==> src/rtl/decode_stage_hz_if.sv <==
// rtl/decode_stage_hz_if.sv - fetch, writeback and ID/EX signal bundle for decode_stage_hz
interface decode_stage_hz_if #(
    parameter int XLEN = 32,
    parameter int RA_W = 5
);
    logic            valid_D;
    logic [31:0]     instruction_D;
    logic [XLEN-1:0] PC_D;
    logic            flush_D;
    logic            stall_D;

    logic            wEn;
    logic [RA_W-1:0] write_reg;
    logic [XLEN-1:0] write_data;

    logic            valid_E;
    logic            ALUsrcE;
    logic            memToRegE;
    logic            regWriteE;
    logic            memReadE;
    logic            memWriteE;
    logic            branchE;
    logic [1:0]      ALUopE;
    logic [RA_W-1:0] write_regE;
    logic [RA_W-1:0] read_regE1;
    logic [RA_W-1:0] read_regE2;
    logic [XLEN-1:0] read_dataE1;
    logic [XLEN-1:0] read_dataE2;
    logic [XLEN-1:0] PC_E;
    logic [XLEN-1:0] GenOutE;

    modport master (
        output valid_D, instruction_D, PC_D, flush_D, wEn, write_reg, write_data,
        input  stall_D, valid_E, ALUsrcE, memToRegE, regWriteE, memReadE, memWriteE,
               branchE, ALUopE, write_regE, read_regE1, read_regE2, read_dataE1,
               read_dataE2, PC_E, GenOutE
    );

    modport slave (
        input  valid_D, instruction_D, PC_D, flush_D, wEn, write_reg, write_data,
        output stall_D, valid_E, ALUsrcE, memToRegE, regWriteE, memReadE, memWriteE,
               branchE, ALUopE, write_regE, read_regE1, read_regE2, read_dataE1,
               read_dataE2, PC_E, GenOutE
    );
endinterface

==> src/rtl/decode_stage_hz.sv <==
// rtl/decode_stage_hz.sv - decode stage with register file, hazard detection and ID/EX register
module decode_stage_hz #(
    parameter int XLEN = 32,
    parameter int RA_W = 5
) (
    input logic             clock,
    input logic             reset,
    decode_stage_hz_if.slave bus
);
    localparam int         DEPTH     = 2 ** RA_W;
    localparam logic [6:0] OP_R      = 7'b0110011;
    localparam logic [6:0] OP_I      = 7'b0010011;
    localparam logic [6:0] OP_LOAD   = 7'b0000011;
    localparam logic [6:0] OP_STORE  = 7'b0100011;
    localparam logic [6:0] OP_BRANCH = 7'b1100011;

    logic [31:0]     inst;
    logic [6:0]      opcode;
    logic [RA_W-1:0] rs1;
    logic [RA_W-1:0] rs2;
    logic [RA_W-1:0] rd;

    assign inst   = bus.instruction_D;
    assign opcode = inst[6:0];
    assign rs1    = RA_W'(inst[19:15]);
    assign rs2    = RA_W'(inst[24:20]);
    assign rd     = RA_W'(inst[11:7]);

    logic            aluSrc;
    logic            memToReg;
    logic            regWrite;
    logic            memRead;
    logic            memWrite;
    logic            branch;
    logic [1:0]      aluOp;
    logic            usesRs2;
    logic [XLEN-1:0] imm;

    always_comb begin
        aluSrc   = 1'b0;
        memToReg = 1'b0;
        regWrite = 1'b0;
        memRead  = 1'b0;
        memWrite = 1'b0;
        branch   = 1'b0;
        aluOp    = 2'b00;
        usesRs2  = 1'b0;
        imm      = '0;
        case (opcode)
            OP_R: begin
                regWrite = 1'b1;
                aluOp    = 2'b10;
                usesRs2  = 1'b1;
            end
            OP_I: begin
                aluSrc   = 1'b1;
                regWrite = 1'b1;
                aluOp    = 2'b11;
                imm      = {{(XLEN-12){inst[31]}}, inst[31:20]};
            end
            OP_LOAD: begin
                aluSrc   = 1'b1;
                memToReg = 1'b1;
                regWrite = 1'b1;
                memRead  = 1'b1;
                imm      = {{(XLEN-12){inst[31]}}, inst[31:20]};
            end
            OP_STORE: begin
                aluSrc   = 1'b1;
                memWrite = 1'b1;
                usesRs2  = 1'b1;
                imm      = {{(XLEN-12){inst[31]}}, inst[31:25], inst[11:7]};
            end
            OP_BRANCH: begin
                branch   = 1'b1;
                aluOp    = 2'b01;
                usesRs2  = 1'b1;
                imm      = {{(XLEN-13){inst[31]}}, inst[31], inst[7], inst[30:25], inst[11:8], 1'b0};
            end
            default: ;
        endcase
    end

    logic [XLEN-1:0] regs [DEPTH];
    logic            wbActive;

    assign wbActive = bus.wEn && (bus.write_reg != '0);

    always_ff @(posedge clock or negedge reset) begin
        if (!reset) begin
            for (int i = 0; i < DEPTH; i++) regs[i] <= '0;
        end else if (wbActive) begin
            regs[bus.write_reg] <= bus.write_data;
        end
    end

    // Writeback data is forwarded so a same-cycle reader never sees the stale value.
    logic [XLEN-1:0] rdata1;
    logic [XLEN-1:0] rdata2;

    assign rdata1 = (rs1 == '0) ? '0 :
                    (wbActive && bus.write_reg == rs1) ? bus.write_data : regs[rs1];
    assign rdata2 = (rs2 == '0) ? '0 :
                    (wbActive && bus.write_reg == rs2) ? bus.write_data : regs[rs2];

    logic loadUse;
    logic bubble;

    assign loadUse = bus.valid_E && bus.memReadE && (bus.write_regE != '0) && bus.valid_D &&
                     ((bus.write_regE == rs1) || ((bus.write_regE == rs2) && usesRs2));
    assign bus.stall_D = loadUse;
    assign bubble      = bus.flush_D || loadUse || !bus.valid_D;

    always_ff @(posedge clock or negedge reset) begin
        if (!reset) begin
            bus.valid_E     <= 1'b0;
            bus.ALUsrcE     <= 1'b0;
            bus.memToRegE   <= 1'b0;
            bus.regWriteE   <= 1'b0;
            bus.memReadE    <= 1'b0;
            bus.memWriteE   <= 1'b0;
            bus.branchE     <= 1'b0;
            bus.ALUopE      <= 2'b00;
            bus.write_regE  <= '0;
            bus.read_regE1  <= '0;
            bus.read_regE2  <= '0;
            bus.read_dataE1 <= '0;
            bus.read_dataE2 <= '0;
            bus.PC_E        <= '0;
            bus.GenOutE     <= '0;
        end else begin
            bus.valid_E     <= !bubble;
            bus.ALUsrcE     <= aluSrc   && !bubble;
            bus.memToRegE   <= memToReg && !bubble;
            bus.regWriteE   <= regWrite && !bubble;
            bus.memReadE    <= memRead  && !bubble;
            bus.memWriteE   <= memWrite && !bubble;
            bus.branchE     <= branch   && !bubble;
            bus.ALUopE      <= bubble ? 2'b00 : aluOp;
            bus.write_regE  <= rd;
            bus.read_regE1  <= rs1;
            bus.read_regE2  <= rs2;
            bus.read_dataE1 <= rdata1;
            bus.read_dataE2 <= rdata2;
            bus.PC_E        <= bus.PC_D;
            bus.GenOutE     <= imm;
        end
    end
endmodule

==> src/flat_wrapper.sv <==
// flat-port wrapper written by rule: the top's interface ports become plain ports
module decode_stage_hz_flat 
#(
    parameter int XLEN = 32,
    parameter int RA_W = 5
)
  (clock, reset, bus_valid_D, bus_instruction_D, bus_PC_D, bus_flush_D, bus_wEn, bus_write_reg, bus_write_data, bus_stall_D, bus_valid_E, bus_ALUsrcE, bus_memToRegE, bus_regWriteE, bus_memReadE, bus_memWriteE, bus_branchE, bus_ALUopE, bus_write_regE, bus_read_regE1, bus_read_regE2, bus_read_dataE1, bus_read_dataE2, bus_PC_E, bus_GenOutE);
  decode_stage_hz_if #(.XLEN(XLEN), .RA_W(RA_W)) bus_i ();
  input logic clock;
  input logic reset;
  input wire logic [$bits(bus_i.valid_D)-1:0] bus_valid_D;
  input wire logic [$bits(bus_i.instruction_D)-1:0] bus_instruction_D;
  input wire logic [$bits(bus_i.PC_D)-1:0] bus_PC_D;
  input wire logic [$bits(bus_i.flush_D)-1:0] bus_flush_D;
  input wire logic [$bits(bus_i.wEn)-1:0] bus_wEn;
  input wire logic [$bits(bus_i.write_reg)-1:0] bus_write_reg;
  input wire logic [$bits(bus_i.write_data)-1:0] bus_write_data;
  output wire logic [$bits(bus_i.stall_D)-1:0] bus_stall_D;
  output wire logic [$bits(bus_i.valid_E)-1:0] bus_valid_E;
  output wire logic [$bits(bus_i.ALUsrcE)-1:0] bus_ALUsrcE;
  output wire logic [$bits(bus_i.memToRegE)-1:0] bus_memToRegE;
  output wire logic [$bits(bus_i.regWriteE)-1:0] bus_regWriteE;
  output wire logic [$bits(bus_i.memReadE)-1:0] bus_memReadE;
  output wire logic [$bits(bus_i.memWriteE)-1:0] bus_memWriteE;
  output wire logic [$bits(bus_i.branchE)-1:0] bus_branchE;
  output wire logic [$bits(bus_i.ALUopE)-1:0] bus_ALUopE;
  output wire logic [$bits(bus_i.write_regE)-1:0] bus_write_regE;
  output wire logic [$bits(bus_i.read_regE1)-1:0] bus_read_regE1;
  output wire logic [$bits(bus_i.read_regE2)-1:0] bus_read_regE2;
  output wire logic [$bits(bus_i.read_dataE1)-1:0] bus_read_dataE1;
  output wire logic [$bits(bus_i.read_dataE2)-1:0] bus_read_dataE2;
  output wire logic [$bits(bus_i.PC_E)-1:0] bus_PC_E;
  output wire logic [$bits(bus_i.GenOutE)-1:0] bus_GenOutE;
  assign bus_i.valid_D = bus_valid_D;
  assign bus_i.instruction_D = bus_instruction_D;
  assign bus_i.PC_D = bus_PC_D;
  assign bus_i.flush_D = bus_flush_D;
  assign bus_i.wEn = bus_wEn;
  assign bus_i.write_reg = bus_write_reg;
  assign bus_i.write_data = bus_write_data;
  assign bus_stall_D = bus_i.stall_D;
  assign bus_valid_E = bus_i.valid_E;
  assign bus_ALUsrcE = bus_i.ALUsrcE;
  assign bus_memToRegE = bus_i.memToRegE;
  assign bus_regWriteE = bus_i.regWriteE;
  assign bus_memReadE = bus_i.memReadE;
  assign bus_memWriteE = bus_i.memWriteE;
  assign bus_branchE = bus_i.branchE;
  assign bus_ALUopE = bus_i.ALUopE;
  assign bus_write_regE = bus_i.write_regE;
  assign bus_read_regE1 = bus_i.read_regE1;
  assign bus_read_regE2 = bus_i.read_regE2;
  assign bus_read_dataE1 = bus_i.read_dataE1;
  assign bus_read_dataE2 = bus_i.read_dataE2;
  assign bus_PC_E = bus_i.PC_E;
  assign bus_GenOutE = bus_i.GenOutE;
  decode_stage_hz #(.XLEN(XLEN), .RA_W(RA_W)) u_core (.clock(clock), .reset(reset), .bus(bus_i));
endmodule
==> config.mk <==
export PLATFORM = asap7
export DESIGN_NAME = decode_stage_hz_flat
export DESIGN_NICKNAME = d
export VERILOG_FILES = /design/src/rtl/decode_stage_hz_if.sv /design/src/rtl/decode_stage_hz.sv /design/src/flat_wrapper.sv
export SDC_FILE = /design/constraint.sdc
export NUM_CORES = 2
export LEC_CHECK = 0
export ABC_CLOCK_PERIOD_IN_PS = 400
export BUFFER_PORTS_ARGS = -buffer_cell BUFx4_ASAP7_75t_R
export CAP_MARGIN = 20
export CORE_UTILIZATION = 50
export CORNER = TC
export CTS_CLUSTER_SIZE = 25
export DETAILED_ROUTE_END_ITERATION = 10
export GPL_ROUTABILITY_DRIVEN = 0
export PLACE_DENSITY_LB_ADDON = 0.3
export SLEW_MARGIN = 25
export SYNTH_ARGS = -nofsm -noshare
export SYNTH_HDL_FRONTEND = slang
export SYNTH_SLANG_ARGS = --single-unit
==> constraint.sdc <==
# times in ps, capacitances in fF
create_clock -name clock -period 400 [get_ports clock]
set_input_delay 80 -clock clock [delete_from_list [all_inputs] [get_ports clock]]
set_output_delay 80 -clock clock [all_outputs]
set_load 1 [all_outputs]
Yosys cells after proc, flatten, opt, wreduce, memory -nomap -nowiden. Index checks and enable logic that the tools add are counted.

Bits in registers: 1175. Input bits: 106. Output and inout bits: 153.

$lt $le $gt $ge: 4. Equal/unequal tests: 9. Multiplexer cells: 22. Bitwise operators: 3. Reductions and logical operators: 27.

Operators by type and width (count): bitwise mux 1024 bit (1); binary-select mux 32 bit (select 5 bit) (2); 2-to-1 mux 32 bit (9); demux 32 bit (select 5 bit) (1); one-hot mux 32 bit (3 select lines) (1); equality test 5 bit (4); >= comparator 6 bit, second input constant (3); inverter 5 -> 6 bit (3); equality test 7 x 6 -> 1 bit, second input constant (2); logical AND 1 bit (14); zero test 5 bit (2); nonzero test 5 bit (2); OR reduction 3 bit (3); equality test 7 x 2 -> 1 bit, second input constant (1); equality test 7 x 5 -> 1 bit, second input constant (1); equality test 7 bit, second input constant (1); less-than comparator 6 x 1 -> 1 bit, second input constant (1); 2-to-1 mux 1 bit (6); one-hot mux 2 bit (3 select lines) (1); logical OR 1 bit (3); zero test 1 bit (2); 2-to-1 mux 2 bit (1); OR reduction 2 bit (1).

Longest topological paths before layout.
Depth after elaboration: 10. Mapped depth: 9. Depth with buffers taken out: 6.

Worst setup path after synthesis. OpenSTA, ideal clock, no wires.

Path kind: input to register. Start: in bus_instruction_D[20]. End: reg, netlist name u_core.bus.read_dataE2[11]. Library setup time: 8.4 ps. Arrival time: 332.8 ps. Setup slack: 58.8 ps. Cell stages on the path: 8. Buffers on the path: 4. Cells stage by stage: BUFx3 > BUFx3 > BUFx3 > BUFx2 > OA211x2 > OR4x1 > AO222x2 > OA21x2.

Word-level cells in the longest chain between the ends: 6.

Ends and longest elaborated chain: from (decl) (RTL line flat_wrapper.sv:12) `input wire logic [$bits(bus_i.instruction_D)-1:0] bus_instruction_D;`; inverter 5 -> 6 bit (implied by the code) (RTL line decode_stage_hz.sv:104) `(wbActive && bus.write_reg == rs2) ? bus.write_data : regs[rs2];`; binary-select mux 32 bit (select 5 bit) (RTL line decode_stage_hz.sv:104); 2-to-1 mux 32 bit (implied by the code) (2 in series) (RTL line decode_stage_hz.sv:104); 2-to-1 mux 32 bit (RTL line decode_stage_hz.sv:104); 2-to-1 mux 32 bit * (RTL line decode_stage_hz.sv:103) `assign rdata2 = (rs2 == '0) ? '0 :`; via u_core.rdata2[11] (RTL line decode_stage_hz.sv:99) `logic [XLEN-1:0] rdata2;`.

Mark *: on every way through the listed nets, which the timed path passes. The rest lies on a longest branch. The select of a mux whose other input is x is not followed. A chain may end at the register's enable or synchronous reset.

Final worst setup path.
Start: reg, netlist name u_core.bus.write_regE[1]. End: out bus_stall_D.

Word-level cells in the longest chain between the ends: 4.

Ends and longest elaborated chain: equality test 5 bit / nonzero test 5 bit (equally long branches) (RTL line decode_stage_hz.sv:110, decode_stage_hz.sv:109); logical AND 1 bit, on equally long branches (RTL line decode_stage_hz.sv:110, decode_stage_hz.sv:109); logical OR 1 bit / logical AND 1 bit (equally long branches) (RTL line decode_stage_hz.sv:110, decode_stage_hz.sv:109); logical AND 1 bit * (RTL line decode_stage_hz.sv:109) `assign loadUse = bus.valid_E && bus.memReadE && (bus.write_regE != '0) && bus.valid_D &&`; to (decl) (RTL line flat_wrapper.sv:18) `output wire logic [$bits(bus_i.stall_D)-1:0] bus_stall_D;`.

Every way passes the cells marked *; elsewhere a longest branch is shown, timed or not.

==> Implementation_results.wiki <==
{| class="wikitable"
! Metric !! Value
|-
| Period minus WS final || approximately 400 ps
|-
| End point of the critical path || bus_stall_D
|-
| Insertion delay to the later sink of the worst-skew pair || slightly below 100 ps
|-
| Final Hold Viols || 0
|-
| Number of max-capacitance violations reported || 0
|-
| Placement Rows || between 150 and 200
|-
| DRC violation count after routing || 0
|-
| Number of buffers added by the clock tree synthesis step || 66
|-
| CTS tree || done
|-
| Post-route cell area || between 1000 and 1500 sq um
|-
| Worst-case headroom to the max-slew limit || 27.73%
|-
| Biggest fanout along the worst timing path || 3
|-
| Final hold slack || approximately 22 ps
|-
| Most numerous cell types in the synthesized netlist || AO21x1, DFFASRHQNx1, NOR2x1
|-
| Mean instance size in the synthesized netlist || 0.1330 sq um
|-
| Flop-to-flop setup slack || roughly 90 ps
|-
| Reg-to-Reg Start || u_core.bus.write_regE[1]
|-
| Crit path arrival time || ~320 ps
|-
| Cell area after synthesis || 976.5 sq um
|-
| Leakage component of the power || 747.8 nW
|-
| Number of DRC markers in iteration 0 || between 2k and 3k
|-
| Power density over the cells || 10,190 nW/um^2
|-
| Placed cell area || between 1000 and 1500 sq um
|-
| TritonRoute pass-1 iters || 5
|-
| Asr flop ratio synth || between 90% and 100%
|-
| Horizontal die dimension || roughly 46 um
|-
| Setup repair after global routing missed its margin || yes
|-
| DR WL/cell || 3.423 um
|-
| Setup slack after layout || 3.657 ps
|-
| Dominant synthesized flop cell || DFFASRHQNx1
|-
| Number of global-route vias before repair || around 66k
|-
| Number of different library cells in the post-synthesis netlist || 41
|-
| Measured slew at the worst slew-check pin || around 230 ps
|-
| Nature of the critical path endpoint || primary output
|-
| Critical path start-end classification || register to primary output
|-
| Number of register bits inferred by synthesis || between 1k and 1.5k
|-
| Max Buffers Root-to-Sink || 3
|-
| Vias || 77.68k
|-
| Cell total after placement || between 8k and 9k
|-
| Number of buffer cells added on primary ports || 255
|-
| Critical path's largest stage delay || 73 ps
|-
| Number of diodes || 0
|-
| Residual antenna-violating net count after detailed routing || 0
|-
| Net count, final || 8,631
|-
| Worst setup skew after layout || around 10 ps
|-
| Setup slack after placement || around 8.7 ps
|-
| Peak Freq || 2523 MHz
|-
| Share of the clock period used by the worst path after layout || between 90 and 100%
|-
| Boundary pin count || approximately 260
|-
| Largest net degree at the start of global routing || 100
|-
| Timing startpoint of the critical path || u_core.bus.write_regE[1]
|-
| HPWL Detailed || approximately 19 mm
|-
| Worst voltage drop across the vdd grid || between 5000 and 6000 uV
|-
| Top cell type's share of synthesized area || about 44%
|-
| Std-Cell Core Area || around 1900 sq um
|-
| Required time at the endpoint of the critical path || 320 ps
|-
| Proportion of synthesized chip area in sequential cells || between 40% and 50%
|-
| Worst reg-to-reg path cell count || 8
|-
| Largest cells by area after synthesis || DFFASRHQNx1, AO21x1, NOR2x1, OA211x2, NAND2x1
|-
| Wirelength, routed || slightly above 30 mm
|-
| Global-route wire length before repair || 43.08 mm
|-
| Crit-path cells || XNOR2x1, OR3x1, OR5x1, AOI211x1, BUFx4f
|-
| Total global-route track usage || 16.68%
|-
| Most instantiated library cell after synthesis || AO21x1
|-
| Final setup viols || 0
|-
| Clock-pin slew reported for the worst setup and hold paths after clock tree synthesis || 18 ps
|-
| Largest area contributor in the netlist || DFFASRHQNx1
|-
| Die Outline Area || around 2100 sq um
|-
| Starting Density || slightly above 50%
|-
| Reg-to-reg critical path endpoint || u_core.bus.regWriteE
|-
| GRT Residual Overflow || 0
|-
| Design Power || about 0.011 W
|-
| Classification of the worst-slack hold path || primary input to register
|-
| Layout cell share with drive strength beyond 1 || about 25%
|-
| Slowest cell on the critical path || DFFASRHQNx1
|-
| Non-filler cells, final || 8,983
|-
| Layout area overhead || 12.41%
|-
| Synth warnings || 1
|-
| Number of instances in the synthesized netlist || 7,343
|-
| Via density per instance || 8.648
|-
| Slew Viols, Final || 0
|-
| Result of the run || complete, no violations
|-
| Vert. Die Dim || 46.19 um
|-
| Root buffer selected by CTS || BUFx16f
|-
| Clock H-tree levels || 3
|-
| Setup crit start kind || register
|-
| Number of sinks handled by clock tree synthesis || around 1.1k
|}
worst max-delay path, delay by kind of cell, from the launching register on:
kind	cells	cell delay (ps)
buf+inv	1	24
simple gates	2	71
xor+xnor	1	30
flops	1	73
compound gates	1	24
where the power goes:
group / switching, W / total (W) / internal, W / leakage (nW)
combinational: 0.00143 / 0.00319 / 0.00177 / 484
sequential: 0.000766 / 0.00477 / 0.00400 / 206
clock: 0.00125 / 0.00322 / 0.00197 / 58.0
metal layers:
metal	global-route usage (%)	vias up	routed length, um	part of all wire [%]
M6	0	4	26	0.085
M1	-	26040	-	-
M2	37.27	42710	8721	28
M5	4.299	34	1245	4.0
M7	0.01029	-	2	0.0065
M3	34.13	8029	14770	48
M4	6.323	863	5983	19
state kept, by name, indices dropped and copies added, names as in the netlist:
register                count
u_core.bus.branchE          1
u_core.bus.PC_E            32
u_core.bus.read_dataE1     32
u_core.bus.memWriteE        1
u_core.bus.read_regE1       5
u_core.bus.valid_E          1
u_core.bus.read_regE2       5
u_core.bus.memToRegE        1
u_core.bus.ALUsrcE          1
u_core.bus.regWriteE        1
u_core.bus.read_dataE2     32
u_core.bus.ALUopE           2
u_core.regs               992
u_core.bus.GenOutE         13
u_core.bus.write_regE       5
kinds of logic (layout without fill, tap and decap cells):
logic type | Yosys count | count (layout) | share of synthesized area, %
compound gates | 2556 | 2556 | 27.12
xor+xnor | 20 | 20 | 0.3330
buf+inv | 1377 | 1486 | 8.406
flops | 1124 | 1124 | 43.63
other cells | 1 | 1124 | 0.004479
simple gates | 2265 | 2265 | 20.51
placed cells by master (no fill, tap or decap), types with 12 or more instances in the layout:
cell / instances
AO21x1: 1342
AOI211x1: 43
AO222x2: 25
OA21x2: 238
BUFx8: 12
OAI21x1: 25
DFFASRHQNx1: 1124
TIEHIx1: 1124
OA211x2: 655
BUFx24: 65
AND3x1: 58
INVx1: 642
XNOR2x2: 17
AND2x2: 246
AO32x1: 49
OR3x1: 82
AND4x1: 23
AOI21x1: 24
OR4x1: 89
BUFx4: 249
BUFx2: 100
OR2x2: 66
OAI22x1: 15
BUFx10: 19
AO221x1: 95
OA33x2: 16
NAND2x1: 677
NOR2x1: 1016
BUFx3: 198
BUFx6f: 164
timing repair:
action,4_1_cts,5_1_grt
endpoints found under the setup margin,1,1
hold buffers,91,0
setup buffers,6,2
hold endpoints to repair,67,0
pin swaps,4,2
gates resized for setup,1,0
area by class of cell:
cell class                      count  area, sq um
Clock inverter                     17        1.560
Sequential cell                  1124        426.1
Tie cell                         1124        49.16
Fill cell                        9801        844.0
Tap cell                          408        11.90
Clock buffer                      101        35.09
Multi-Input combinational cell   4841        468.3
Timing Repair Buffer              719        76.95
Inverter                          649        28.62
through the flow:
step,util (%),TNS [ps]
detailed placement,54.27,0
global placement,54.27,0
finish,56.53,0
floorplan,-,0
global route,56.53,-13.02
CTS,56.52,-15.75
worst min path at each step:
stage | from | endpoint | slack [ps] | depth (start not counted)
after floorplan | reset | u_core.bus.ALUopE[0] | 59 | 0
after global placement | u_core.regs[918] | u_core.regs[918] | 73 | 2
after detailed placement | u_core.regs[918] | u_core.regs[918] | 73 | 2
after CTS | bus_PC_D[22] | u_core.bus.PC_E[22] | 5 | 3
after global routing | bus_PC_D[6] | u_core.bus.PC_E[6] | 13 | 3
final | bus_instruction_D[19] | u_core.bus.read_regE1[4] | 22 | 2
Power figures use the tool's default switching activity.
